**config.mk**
```make
export PLATFORM = ihp-sg13g2
export DESIGN_NAME = fetch_unit
export DESIGN_NICKNAME = d
export VERILOG_FILES = /design/src/rtl/fetch_unit_pkg.sv /design/src/rtl/fetch_unit.sv
export SDC_FILE = /design/constraint.sdc
export NUM_CORES = 1
export LEC_CHECK = 0
export ABC_AREA = 1
export BUFFER_PORTS_ARGS = -buffer_cell sg13g2_buf_2
export CAP_MARGIN = 20
export CELL_PAD_IN_SITES_DETAIL_PLACEMENT = 1
export CELL_PAD_IN_SITES_GLOBAL_PLACEMENT = 2
export CORE_ASPECT_RATIO = 0.9
export CORE_MARGIN = 24
export CORE_UTILIZATION = 34
export CTS_CLUSTER_SIZE = 8
export DETAILED_ROUTE_END_ITERATION = 8
export GPL_TIMING_DRIVEN = 0
export MAX_ROUTING_LAYER = Metal4
export PLACE_DENSITY = 0.87
export SLEW_MARGIN = 20
export SYNTH_ARGS = -nofsm -noshare
export SYNTH_HDL_FRONTEND = slang
export SYNTH_SLANG_ARGS = --single-unit
```
**constraint.sdc**
```tcl
create_clock -name clock -period 1.2 [get_ports clock]
set_input_delay 0.06 -clock clock [delete_from_list [all_inputs] [get_ports clock]]
set_output_delay 0.06 -clock clock [all_outputs]
set_load 0.01 [all_outputs]
```
**src/rtl/fetch_unit_pkg.sv**
```systemverilog
// Shared types and defaults for the instruction fetch unit.
package fetch_unit_pkg;

  localparam int unsigned XLEN = 32;

  localparam logic [XLEN-1:0] DEF_RESET_PC = 32'h8002_0000;
  localparam logic [XLEN-1:0] DEF_NOP_INSN = 32'h0000_0000;

  typedef enum logic [1:0] {
    ST_FETCH   = 2'd0,
    ST_BLOCKED = 2'd1,
    ST_DISCARD = 2'd2
  } fetch_state_e;

  // One fetched instruction together with the address it came from.
  typedef struct packed {
    logic [XLEN-1:0] insn;
    logic [XLEN-1:0] pc;
  } fetch_entry_t;

  // Word-align a fetch address by clearing the two least significant bits.
  function automatic logic [XLEN-1:0] word_align(input logic [XLEN-1:0] addr);
    return addr & ~XLEN'(3);
  endfunction

endpackage

```
**src/rtl/fetch_unit.sv**
```systemverilog
// Instruction fetch unit: one outstanding memory request, an output register
// and a one-entry skid buffer so a stalled decode never loses a returned word.
module fetch_unit
  import fetch_unit_pkg::*;
#(
  parameter logic [XLEN-1:0] RESET_PC = DEF_RESET_PC,
  parameter logic [XLEN-1:0] NOP_INSN = DEF_NOP_INSN
) (
  input  logic            clock,
  input  logic            reset,
  output logic            imemReq,
  output logic [XLEN-1:0] imemAddr,
  input  logic            imemAck,
  input  logic [XLEN-1:0] imemData,
  input  logic            stall,
  input  logic            redirect,
  input  logic [XLEN-1:0] redirectTarget,
  output logic [XLEN-1:0] insn,
  output logic [XLEN-1:0] pcOut,
  output logic            insnValid
);

  fetch_state_e    state_q, state_d;
  logic [XLEN-1:0] pc_q, pc_d;
  logic [XLEN-1:0] req_addr_q, req_addr_d;
  fetch_entry_t    out_q, out_d;
  logic            out_valid_q, out_valid_d;
  fetch_entry_t    buf_q, buf_d;
  logic            imem_req_q, imem_req_d;
  logic [XLEN-1:0] imem_addr_q, imem_addr_d;

  always_comb begin
    state_d     = state_q;
    pc_d        = pc_q;
    req_addr_d  = req_addr_q;
    out_d       = out_q;
    out_valid_d = out_valid_q;
    buf_d       = buf_q;

    // Consumption empties the output; a refill below may overwrite it.
    if (out_valid_q && !stall) begin
      out_valid_d = 1'b0;
      out_d.insn  = NOP_INSN;
    end

    if (redirect) begin
      pc_d        = word_align(redirectTarget);
      out_valid_d = 1'b0;
      out_d.insn  = NOP_INSN;
      buf_d       = '0;
      case (state_q)
        ST_FETCH: begin
          if (!imemAck) begin
            req_addr_d = pc_q;
            state_d    = ST_DISCARD;
          end
        end
        ST_DISCARD: state_d = imemAck ? ST_FETCH : ST_DISCARD;
        default:    state_d = ST_FETCH;
      endcase
    end else begin
      case (state_q)
        ST_FETCH: begin
          if (imemAck) begin
            pc_d = pc_q + XLEN'(4);
            if (!out_valid_q || !stall) begin
              out_d       = '{insn: imemData, pc: pc_q};
              out_valid_d = 1'b1;
            end else begin
              buf_d   = '{insn: imemData, pc: pc_q};
              state_d = ST_BLOCKED;
            end
          end
        end
        ST_BLOCKED: begin
          if (!stall) begin
            out_d       = buf_q;
            out_valid_d = 1'b1;
            state_d     = ST_FETCH;
          end
        end
        ST_DISCARD: begin
          if (imemAck) state_d = ST_FETCH;
        end
        default: state_d = ST_FETCH;
      endcase
    end

    // Request outputs are registered from the next state so they hold until ack.
    imem_req_d  = (state_d != ST_BLOCKED);
    imem_addr_d = (state_d == ST_DISCARD) ? req_addr_d : pc_d;
  end

  always_ff @(posedge clock) begin
    if (reset) begin
      state_q     <= ST_FETCH;
      pc_q        <= RESET_PC;
      req_addr_q  <= RESET_PC;
      out_q       <= '{insn: NOP_INSN, pc: RESET_PC};
      out_valid_q <= 1'b0;
      buf_q       <= '0;
      imem_req_q  <= 1'b1;
      imem_addr_q <= RESET_PC;
    end else begin
      state_q     <= state_d;
      pc_q        <= pc_d;
      req_addr_q  <= req_addr_d;
      out_q       <= out_d;
      out_valid_q <= out_valid_d;
      buf_q       <= buf_d;
      imem_req_q  <= imem_req_d;
      imem_addr_q <= imem_addr_d;
    end
  end

  assign imemReq   = imem_req_q;
  assign imemAddr  = imem_addr_q;
  assign insn      = out_q.insn;
  assign pcOut     = out_q.pc;
  assign insnValid = out_valid_q;

endmodule
```
## Yosys cells after proc, flatten, opt, wreduce, memory -nomap -nowiden

Cells that the tools add are included.

- Register bits after elaboration: 228
- Input port bits: 69
- Output and inout bits: 98

- Add/subtract/negate cells: 1
- Equal/unequal tests: 7
- Multiplexer cells: 26
- Bitwise logic cells: 2
- Reductions and logical operators: 9

Operators by type and width:

| cell | count |
|---|---|
| 32-bit two-way mux | 8 |
| 64-bit two-way mux | 3 |
| 64-bit one-hot mux with 2 select lines | 1 |
| 32-bit by 3-bit adder with 32-bit output (second input constant) | 1 |
| 2-bit two-way mux | 7 |
| 2-bit != test (second input constant) | 3 |
| 2-bit one-hot mux with 3 select lines | 1 |
| 5-bit AND reduction | 1 |
| 2-bit == test (second input constant) | 2 |
| 1-bit two-way mux | 4 |
| 2-bit one-hot mux with 2 select lines | 1 |
| 3-bit AND reduction | 1 |
| 2-bit by 1-bit == test with 1-bit output (second input constant) | 1 |
| 1-bit logical NOT | 2 |
| 2-bit logical NOT | 1 |
| 2-bit by 1-bit != test with 1-bit output (second input constant) | 1 |
| 1-bit NOT | 2 |
| 1-bit one-hot mux with 2 select lines | 1 |
| 2-bit nonzero test | 1 |
| 2-bit OR reduction | 1 |
| 1-bit logical AND | 1 |
| 1-bit logical OR | 1 |

## Longest topological paths before layout

Gate-level depths: netlist of the first run.

- Depth in word-level cells: 8
- Mapped depth: 11

## Least setup slack after synthesis of the first run

Ideal clock, no wire load.

- Kind: register -> register
- Start: register pc_q[11]
- End: register imem_addr_q[28], in the netlist imemAddr[28]
- Setup time: 0.127 ns
- Data arrival time: 1.191 ns
- Slack: -0.118 ns
- Stages on the path, launching flop included: 12
- Buffers on the path: 0
- Clock period less this slack: 1.318 ns
- Path through: dfrbpq_1 inv_2 nor3_2 nand3_1 nor3_2 nand2_2 nor2_2 nand2_1 nand2_1 nor2_2 nor3_2 a21oi_2

- Cells in the longest elaborated chain, start to end: 5

Ends and longest elaborated chain:

| what | line | RTL |
|---|---|---|
| from (decl) | fetch_unit.sv:24 | `logic [XLEN-1:0] pc_q, pc_d;` |
| from (signal assigned) | fetch_unit.sv:106 | `pc_q <= pc_d;` |
| 32-bit by 3-bit adder with 32-bit output | fetch_unit.sv:65 | `pc_d = pc_q + XLEN'(4);` |
| 32-bit two-way mux | fetch_unit.sv:64 | `if (imemAck) begin` |
| 32-bit two-way mux | fetch_unit.sv:62 | `case (state_q)` |
| 32-bit two-way mux | fetch_unit.sv:46 | `if (redirect) begin` |
| 32-bit two-way mux | fetch_unit.sv:91 | `imem_addr_d = (state_d == ST_DISCARD) ? req_addr_d : pc_d;` |
| to (signal assigned) | fetch_unit.sv:112 | `imem_addr_q <= imem_addr_d;` |
| to (decl) | fetch_unit.sv:30 | `logic [XLEN-1:0] imem_addr_q, imem_addr_d;` |

No other way between the ends.
A chain may end at the register's enable or synchronous reset.

## Worst setup path after layout of the first run

- Start: register pc_q[5]
- End: register imem_addr_q[23], in the netlist imemAddr[23]

The elaborated chain is that of the path after synthesis.

==> summary.txt, run 1 <==
Status - finished with violations
Violated checks - setup timing
Share of cells above drive strength 1 - 34.22%
Pins over their slew limit - 0
Grt ovf - 0
Post-route design area - 28,930 µm²
Area of the multi-input gates - 7020 µm²
Via count - 9,954
Latest clock arrival within the worst-skew pair - 300 ps
R2r startpoint - pc_q[5]$_SDFF_PP0_
# nets final - 1,829
Yosys warns - 1
Metal4 GRT Util - 0.1076%
Hold endpoint - pc_q[31]$_SDFF_PP1_
Hold Crit Class - in -> reg
RSZ-0062 raised after global routing - yes
All-Layer GR Usage - 12.61%
# fillers - 3,411
Most frequent cells in the layout - tiehi, dfrbpq_1, buf_2
First-pass iteration count of the detailed router - 4
CP Max Fanout - 4
Register area share after synthesis - 60.27%
Max-fanout violation count - 0
Final setup vio count - 150
Bufs and invs on worst path - 2
First-pass GRT wire length - 82.15 mm
Max-slew headroom - 87.60%
TritonCTS Buffers - 38
Remaining DRCs - 0
LEAKAGE - 1577 nW
Ports - 167
Most common cell after layout, fill and taps aside - tiehi
Largest net degree at the start of global routing - 9
Num Clock Sinks - 228
CTS H-tree depth - 3
Reg2reg end - imemAddr[23]$_SDFF_PP0_
Compound-cell area share of the yosys netlist - 20.82%
P per Cell Area - 669.0 nW/µm²
Metal4 wire length - 1.685 mm
Sum Neg Setup Slack - -15,970 ps
Placer Congestion - 0.6408
Post-route clock period utilization - 130.9%
Slowest stage delay, CP - 190 ps
Row cnt - 57
DR WL/cell - 32.90 µm
Top achievable clock speed - 636.7 MHz
Worst-Margin Slew - 311.0 ps
XOR/XNOR Fraction of Synth Area - 0.4699%
Final Hold Fails - 0
Max Root-Sink Buffers - 3
GRT busiest layer - Metal2
Worst Slack Setup Final - -370.7 ps
CP startpoint kind - flip-flop
Drt via density - 5.649
Number of DRC markers in iteration 0 - 581
Clock Skews - 7.069 ps
CP arrival - 1750 ps
Initial antenna violation count - 0
Root buf cell - buf_8
Main combinational cell family by area after synthesis - compound AO/OA/AOI/OAI gates
Endpoint type of the worst setup path - flip-flop
Die area - 79,270 µm²
Syn_area_per_cell - 16.74 µm²
Hold Path Stages - 3
Placed cells - 1,571
Post-synth cell types - 29
FF/Latch Area - 11,190 µm²
Core ar. - 52,950 µm²
Metal2 Wirelength - 32.02 mm
Prevailing post-synth register cell - dfrbpq_1
Mapped Cells - 1,107
Area Growth Syn to Fin - 56.07%
R2R cell count - 12
Flop-to-flop setup slack - -370 ps
IO Port Bufs - 162
Post-route ant nets - 0
Die Wd - 294.1 µm
Mux contribution to synthesized area - 0%
CTS tree - built
DPL Wire Length - 41.30 mm
HP Start - redirectTarget[31]
Post-Synthesis Cell Area - 18,540 µm²
Critical setup path kind - reg -> reg
Fin cells - 1,762
# diodes - 0
Vias in the first global route - 10,530
Critical path data required time - 1380 ps
Max-cap violations - 0
Initial Util - 35.01%
Simple-Gate Fraction of Synth Area - 11.57%
DP Worst Slack - -767.8 ps
Grt Metal2 use - 23.24%
Slowest-stage cell, CP - dfrbpq_2
Routed WL - 57.98 mm
Worst vdd ir - 14.89 mV
Critical-path cell list - nand3_1 > nor2_2 > buf_1 > nand2_2 > nor2b_2 > nand4_1 > nor2_2 > buf_1 > a21oi_2 > nor2b_2 > nor3_2 > nor2b_2
Most frequent CP cell - nor2b_2
Critical path's top delay family - simple AND/OR/NAND/NOR gates
Metal3 wire length - 24.27 mm
Post-layout min period - 1571 ps
Yosys reg bits - 228
Tapcell count - 0
Die Height - 269.5 µm
Area post-placement - 22,210 µm²
Routing usage on Metal3 - 14.12%
Clock Pin Slew Worst Setup and Hold Paths - 30 ps
==> metrics by stage <==
stage                     total power, mW  hold slack, ps  utilization [%]
after floorplan                     11.37           159.3                -
after global placement              11.89           232.6            40.92
after detailed placement            11.97           238.5            41.95
after CTS                           19.23           1.579            51.54
after global routing                19.86           1.485            54.63
final                               19.35           19.42            54.63
==> cells in the mapped netlist (3+ instances only) <==
| master | number | share of area, % |
|---|---|---|
| nor3_1 | 7 | 0.34 |
| nor3_2 | 6 | 0.53 |
| a21oi_2 | 3 | 0.23 |
| nor2_2 | 7 | 0.41 |
| dfrbpq_1 | 228 | 60 |
| o21ai_1 | 130 | 6.4 |
| nor2b_1 | 3 | 0.15 |
| xnor2_1 | 6 | 0.47 |
| buf_1 | 78 | 3.1 |
| inv_1 | 120 | 3.5 |
| inv_2 | 4 | 0.16 |
| nand4_1 | 7 | 0.41 |
| and2_1 | 14 | 0.69 |
| nand3_1 | 23 | 1.1 |
| nand2_2 | 5 | 0.29 |
| a22oi_1 | 72 | 4.2 |
| nand2_1 | 84 | 3.3 |
| nor2_1 | 90 | 3.5 |
| nand2b_1 | 6 | 0.29 |
| a21oi_1 | 200 | 9.8 |
==> how the worst max path moves through the flow <==
stage	startpoint	end	slack [ps]	cells after the start
floorplan	state_q[0]$_SDFF_PP0_	imemAddr[28]$_SDFF_PP0_	-100	10
global placement	state_q[1]$_SDFF_PP0_	imemAddr[13]$_SDFF_PP0_	-610	11
detailed placement	state_q[1]$_SDFF_PP0_	pcOut[16]$_SDFFE_PP0P_	-770	12
CTS	state_q[0]$_SDFF_PP0_	imemAddr[27]$_SDFF_PP0_	-260	10
global route	state_q[1]$_SDFF_PP0_	pc_q[13]$_SDFF_PP0_	-460	13
finish	pc_q[5]$_SDFF_PP0_	imemAddr[23]$_SDFF_PP0_	-370	12
==> cell type report <==
cell class / count / share of cell area [%]
inverter: 124 / 2.578
buffer: 71 / 4.604
multi-input combinational: 674 / 24.27
tie: 228 / 5.720
timing repair buffer: 395 / 18.35
sequential: 228 / 38.70
clock buffer: 41 / 5.751
clock inverter: 1 / 0.03763
==> report_power, final <==
part	internal, mW	switching (mW)	total, mW
logic	0.827	0.979	1.81
registers	10.6	0.122	10.8
clock network	4.42	2.35	6.78
total	15.9	3.46	19.4
==> registers in the layout, indices dropped and copies added, names as in the netlist, 2 cells and up <==
signal / flops
buf_q: 64
imemAddr: 32
insn: 32
pcOut: 32
pc_q: 32
req_addr_q: 32
state_q: 2
==> tightest hold or removal path, stage by stage <==
cell	delay, ps
buf_2	60
a21oi_1	70
o21ai_1	60
==> metal layers <==
metal,vias up,share of wire [%]
Metal1,5023,-
Metal3,241,42
Metal2,4690,55
Metal4,0,2.9
Metal5,-,0
==> kinds of logic after synthesis <==
logic type,Yosys count
flip-flops,228
buffers and inverters,204
AND/OR/NAND/NOR,260
XOR/XNOR,6
AO/OA/AOI/OAI,408
other,1
==> timing repair <==
action | CTS | global route
endpoints found under the hold margin | 63 | 0
gates resized for setup | 366 | 201
endpoints found under the setup margin | 217 | 210
gates cloned | 0 | 0
hold buffers | 41 | 0
setup buffers | 102 | 48
pin swaps | 47 | 79
No activity file was read; power rests on OpenSTA's default activity.
==> run 2, diff against run 1 <==
--- a/config.mk
+++ b/config.mk
@@ -18,6 +18,7 @@
 export GPL_TIMING_DRIVEN = 0
 export MAX_ROUTING_LAYER = Metal4
 export PLACE_DENSITY = 0.87
+export RECOVER_POWER = 100
 export SLEW_MARGIN = 20
 export SYNTH_ARGS = -nofsm -noshare
 export SYNTH_HDL_FRONTEND = slang
==> run 2 against run 1 <==
  * The run still ends with setup timing unresolved
  * Clock-buffer cell count unchanged
  * Total power down 0.15%
  * Largest cell class unchanged
  * Final cell count unchanged
  * Cell area down 0.61%
  * Worst hold slack worse by 6.4 ps
  * Critical endpoint unchanged
==> summary.txt, run 2 (synthesized netlist as in run 1, its figures left out) <==
Initial Util - 35.01%
CP arrival - 1760 ps
Most frequent cells in the layout - tiehi, buf_1, dfrbpq_1
Area post-placement - 22,210 µm²
Metal4 GRT Util - 0.1076%
Post-route clock period utilization - 131.4%
Violated checks - setup timing
Sw Ratio - 17.93%
TritonCTS Buffers - 38
Largest net degree at the start of global routing - 9
Initial antenna violation count - 0
Root buf cell - buf_8
Status - finished with violations
Post-route design area - 28,750 µm²
Pins over their slew limit - 0
CTS H-tree depth - 3
Die Height - 269.5 µm
GRT busiest layer - Metal2
Via count - 9,989
Worst-Margin Slew - 305.9 ps
Final setup vio count - 153
RSZ-0062 raised after global routing - yes
Area Growth Syn to Fin - 55.11%
Most frequent CP cell - nor2b_2
All-Layer GR Usage - 12.61%
CP startpoint kind - flip-flop
First-pass GRT wire length - 82.15 mm
Row cnt - 57
Post-route ant nets - 0
Max-slew headroom - 87.80%
Num Clock Sinks - 228
Grt ovf - 0
Core ar. - 52,950 µm²
P_int - 15.86 mW
Share of cells above drive strength 1 - 28.66%
Reg with most FFs - buf_q
Hold Crit Class - in -> reg
Critical path data required time - 1380 ps
First-pass iteration count of the detailed router - 5
DP Worst Slack - -767.8 ps
Routed WL - 57.81 mm
Die Wd - 294.1 µm
Number of DRC markers in iteration 0 - 581
Critical setup path kind - reg -> reg
Slowest stage delay, CP - 210 ps
# diodes - 0
Tapcell count - 0
Max-cap violations - 0
Die area - 79,270 µm²
DPL Wire Length - 41.30 mm
IO Port Bufs - 162
Remaining DRCs - 0
Worst vdd ir - 13.36 mV
Placer Congestion - 0.6408
Most common cell after layout, fill and taps aside - tiehi
Final Hold Fails - 0
Critical-path cell list - nand2_1 > nor2_2 > buf_1 > nand2_2 > nor2b_2 > nand4_1 > nor2_2 > buf_1 > a21oi_2 > nor2b_2 > nor3_2 > nor2b_2
P per Cell Area - 672.1 nW/µm²
Clock Pin Slew Worst Setup and Hold Paths - 30 ps
Routing usage on Metal3 - 14.12%
Critical path's top delay family - simple AND/OR/NAND/NOR gates
CP Max Fanout - 5
Endpoint type of the worst setup path - flip-flop
Seq pwr share - 55.7%
Clock Power Share - 35.2%
Top achievable clock speed - 634.1 MHz
Ports - 167
Max-fanout violation count - 0
Combinational Power Share - 9.1%
Worst Slack Setup Final - -377.1 ps
Switching power - 3.465 mW
Clock Skews - 7.120 ps
Drt via density - 5.669
# nets final - 1,829
Total power draw - 19.32 mW
Slowest-stage cell, CP - dfrbpq_2
Bufs and invs on worst path - 2
Grt Metal2 use - 23.24%
Latest clock arrival within the worst-skew pair - 300 ps
Vias in the first global route - 10,530
Post-layout min period - 1577 ps
CTS tree - built
Placed cells - 1,571
Max Root-Sink Buffers - 3
DR WL/cell - 32.81 µm
Fin cells - 1,762
LEAKAGE - 1578 nW
Largest register FFs - 64
==> run 2: per-stage QoR <==
step,TNS (ps),hold WS [ps],util [%]
floorplan,-1214,159.3,-
detailed placement,-102710,238.5,41.95
global route,-31930,1.485,54.30
CTS,-10790,1.579,51.54
finish,-16070,13.06,54.30
global placement,-67940,232.6,40.92
==> run 2: area by class of cell <==
| class | instances | area (µm²) |
|---|---|---|
| Timing Repair Buffer | 395 | 5129 |
| Clock buffer | 41 | 1664 |
| Multi-Input combinational cell | 674 | 7020 |
| Sequential cell | 228 | 11190 |
| Buffer | 71 | 1332 |
| Clock inverter | 1 | 10.89 |
| Fill cell | 3439 | 24200 |
| Tie cell | 228 | 1655 |
| Inverter | 124 | 745.7 |
==> run 2: per-layer routing <==
metal,vias up,share of wire (%),wire (µm)
Metal1,5027,-,-
Metal2,4713,55,31870
Metal3,249,42,24290
Metal4,0,2.9,1656
Metal5,-,0,0
==> run 2: worst paths after layout <==
| check | startpoint | slack (ps) | endpoint | cells after the start |
|---|---|---|---|---|
| worst max register to register | pc_q[3]$_SDFF_PP0_ | -380 | imemAddr[23]$_SDFF_PP0_ | 12 |
| worst min register to register | buf_q[2]$_SDFFE_PP0P_ | 290 | buf_q[2]$_SDFFE_PP0P_ | 2 |
| worst max-delay path | pc_q[3]$_SDFF_PP0_ | -380 | imemAddr[23]$_SDFF_PP0_ | 12 |
| worst min-delay path | redirectTarget[31] | 10 | pc_q[31]$_SDFF_PP1_ | 3 |
==> run 2: timing repair <==
action / in CTS / in global routing
hold endpoints to repair: 63 / 0
setup buffers: 102 / 48
gates resized for setup: 366 / 201
pin swaps: 47 / 79
hold buffers: 41 / 0
setup endpoints to repair: 217 / 210
==> run 2: power groups by stage <==
stage / combinational [mW] / sequential (mW) / clock (mW)
after floorplan: 0.542 / 10.8 / 0
after global placement: 1.08 / 10.8 / 0
after detailed placement: 1.15 / 10.8 / 0
after CTS: 1.64 / 10.8 / 6.83
after global routing: 1.92 / 10.8 / 7.12
final: 1.77 / 10.8 / 6.79
==> run 2: tightest hold or removal path, stage by stage <==
cell and delay (ps):
buf_2 60, a21oi_1 70, o21ai_1 60
==> run 3, diff against run 2 <==
--- a/config.mk
+++ b/config.mk
@@ -5,19 +5,19 @@
 export SDC_FILE = /design/constraint.sdc
 export NUM_CORES = 1
 export LEC_CHECK = 0
-export ABC_AREA = 1
+export ABC_AREA = 0
 export BUFFER_PORTS_ARGS = -buffer_cell sg13g2_buf_2
 export CAP_MARGIN = 20
 export CELL_PAD_IN_SITES_DETAIL_PLACEMENT = 1
 export CELL_PAD_IN_SITES_GLOBAL_PLACEMENT = 2
 export CORE_ASPECT_RATIO = 0.9
 export CORE_MARGIN = 24
-export CORE_UTILIZATION = 34
+export CORE_UTILIZATION = 35
 export CTS_CLUSTER_SIZE = 8
 export DETAILED_ROUTE_END_ITERATION = 8
 export GPL_TIMING_DRIVEN = 0
 export MAX_ROUTING_LAYER = Metal4
-export PLACE_DENSITY = 0.87
+export PLACE_DENSITY = 0.88
 export RECOVER_POWER = 100
 export SLEW_MARGIN = 20
 export SYNTH_ARGS = -nofsm -noshare
==> run 3 against run 2 <==
  * The run still ends with setup timing unresolved
  * Global-route usage grew 1.8 points
  * Highest routed layer unchanged
  * Maximum frequency shrank 6.8%
  * Register-to-register slack lost 110 ps
  * Flip-flop and latch count is the same
  * Critical path depth shrank 4
  * Total power grew 1.7%
  * Largest cell class unchanged
==> summary.txt, run 3 <==
Tapcell count - 0
Die Wd - 302.6 µm
Hold Crit Class - in -> reg
CP Max Fanout - 5
First-pass iteration count of the detailed router - 5
Most frequent cells in the layout - buf_1, tiehi, dfrbpq_1
TritonCTS Buffers - 38
Area Growth Syn to Fin - 60.53%
Syn_area_per_cell - 16.41 µm²
Max Root-Sink Buffers - 3
Mapped Cells - 1,244
Metal3 wire length - 31.04 mm
LEAKAGE - 1593 nW
Endpoint type of the worst setup path - flip-flop
Num Clock Sinks - 228
Clock Pin Slew Worst Setup and Hold Paths - 30 ps
CP startpoint kind - flip-flop
Yosys reg bits - 228
Metal2 Wirelength - 39.20 mm
Drt via density - 6.153
Prevailing post-synth register cell - dfrbpq_1
Root buf cell - buf_8
Post-synth cell types - 32
Sw Ratio - 19.07%
DR WL/cell - 38.09 µm
Most instantiated cells after synthesis - nand2_1, dfrbpq_1, a21oi_1
Share of cells above drive strength 1 - 34.43%
Seq pwr share - 54.1%
Clock Power Share - 35.2%
Yosys warns - 1
Post-route ant nets - 0
Max-fanout violation count - 0
CTS H-tree depth - 3
Worst vdd ir - 11.94 mV
Post-Synthesis Cell Area - 20,420 µm²
Critical setup path kind - reg -> reg
All-Layer GR Usage - 14.37%
Switching power - 3.750 mW
Core ar. - 56,740 µm²
Top achievable clock speed - 591.2 MHz
Most frequent cell after synthesis - nand2_1
Die Height - 277.1 µm
DP Worst Slack - -916.6 ps
Via count - 12,000
Pins over their slew limit - 0
Grt ovf - 0
Row cnt - 59
First-pass GRT wire length - 98.40 mm
Sum Neg Setup Slack - -43,530 ps
Combinational Power Share - 10.6%
Cell taking the most area after synthesis - dfrbpq_1
Worst-Margin Slew - 331.2 ps
Largest net degree at the start of global routing - 9
Critical path data required time - 1290 ps
P_int - 15.91 mW
Synth area leaders - dfrbpq_1, nand2_1, a21oi_1
RSZ-0062 raised after global routing - yes
Number of DRC markers in iteration 0 - 891
IO Port Bufs - 163
CTS tree - built
Max-cap violations - 0
Die area - 83,870 µm²
Violated checks - setup timing
Reg with most FFs - buf_q
Initial Util - 35.99%
Worst Slack Setup Final - -491.5 ps
Latest clock arrival within the worst-skew pair - 310 ps
Register area share after synthesis - 54.71%
Status - finished with violations
Remaining DRCs - 0
Placer Congestion - 0.6475
P per Cell Area - 599.8 nW/µm²
Ports - 167
Clock Skews - 15.24 ps
Final Hold Fails - 0
CP arrival - 1780 ps
Post-layout min period - 1691 ps
Synth top area share - 54.71%
Initial antenna violation count - 1
Max-slew headroom - 86.79%
# nets final - 2,016
Largest register FFs - 64
Vias in the first global route - 11,810
Most common cell after layout, fill and taps aside - buf_1
Post-route clock period utilization - 141.0%
Metal4 wire length - 4.044 mm
Routed WL - 74.29 mm
DPL Wire Length - 47.93 mm
Final setup vio count - 214
[run 3: cell types whose count changed after synthesis, moves of 13 or more]
cell,before,now
nor3_1,7,27
a21oi_1,200,183
buf_1,78,103
inv_1,120,32
nor2_1,90,44
mux2_1,0,17
nor4_1,1,15
or2_1,2,34
o21ai_1,130,51
and2_1,14,27
nand2_1,84,245
[run 3: power by group through the flow]
stage / Sequential [mW] / Clock [mW] / Combinational, mW
after floorplan: 10.7 / 0 / 0.686
after global placement: 10.7 / 0 / 1.23
after detailed placement: 10.7 / 0 / 1.35
after CTS: 10.6 / 6.89 / 1.75
after global routing: 10.7 / 7.23 / 2.22
final: 10.6 / 6.93 / 2.09
[run 3: cells by family after synthesis]
group / after synthesis / synth area share (%)
xor+xnor: 13 / 0.9243
flops: 228 / 54.71
compound gates: 332 / 15.85
simple gates: 487 / 20.08
other cells: 1 / 0.03555
mux: 17 / 1.511
buf+inv: 166 / 6.887
[run 3: path summary, 6_finish.rpt]
check,start,end,slack (ps),depth (start not counted)
worst min-delay path,redirectTarget[4],pc_q[4]$_SDFF_PP0_,30,5
worst max-delay path,pc_q[4]$_SDFF_PP0_,imemAddr[28]$_SDFF_PP0_,-490,8
worst max register to register,pc_q[4]$_SDFF_PP0_,imemAddr[28]$_SDFF_PP0_,-490,8
worst min register to register,pcOut[16]$_SDFFE_PP0P_,pcOut[16]$_SDFFE_PP0P_,290,2
[run 3: per-layer routing]
metal,up-vias,share of wire [%],track usage (%)
Metal1,5649,-,-
Metal2,5861,53,25.19
Metal3,489,42,16.35
Metal4,0,5.4,1.011
Metal5,-,0,-
[run 3: timing repair]
action	4_1_cts	5_1_grt
endpoints found under the setup margin	222	211
resized for setup	425	383
endpoints found under the hold margin	80	1
setup buffers	89	84
hold buffers	47	1
pin swaps	129	175
[run 3: worst max-delay path: stages, from the launching register on]
cell      delay (ps)
dfrbpq_1         180
buf_8             80
nand4_1          110
buf_4            100
or3_1            150
buf_8             90
nor4_2           210
mux2_1           240
a221oi_1         320
[run 3: stage by stage]
stage | area, µm² | instances | utilization, % | total power, mW | hold WS (ps)
2_1_floorplan | 22260 | 1471 | - | 11.40 | 165.8
3_3_place_gp | 23730 | 1634 | 41.83 | 11.92 | 241.2
3_5_place_dp | 24470 | 1735 | 43.12 | 12.05 | 243.9
4_1_cts | 30320 | 1898 | 53.44 | 19.27 | 7.499
5_1_grt | 32780 | 1950 | 57.77 | 20.11 | 33.24
6_report | 32780 | 1950 | 57.77 | 19.66 | 32.35
[run 3: cell type report]
cell class / count / area [µm²]
fill: 3557 / 23960
sequential: 228 / 11190
multi-input combinational: 849 / 9464
timing repair buffer: 458 / 6695
buffer: 112 / 1909
clock buffer: 41 / 1664
tie: 228 / 1655
inverter: 32 / 190.5
clock inverter: 1 / 10.89
antenna: 1 / 5.443
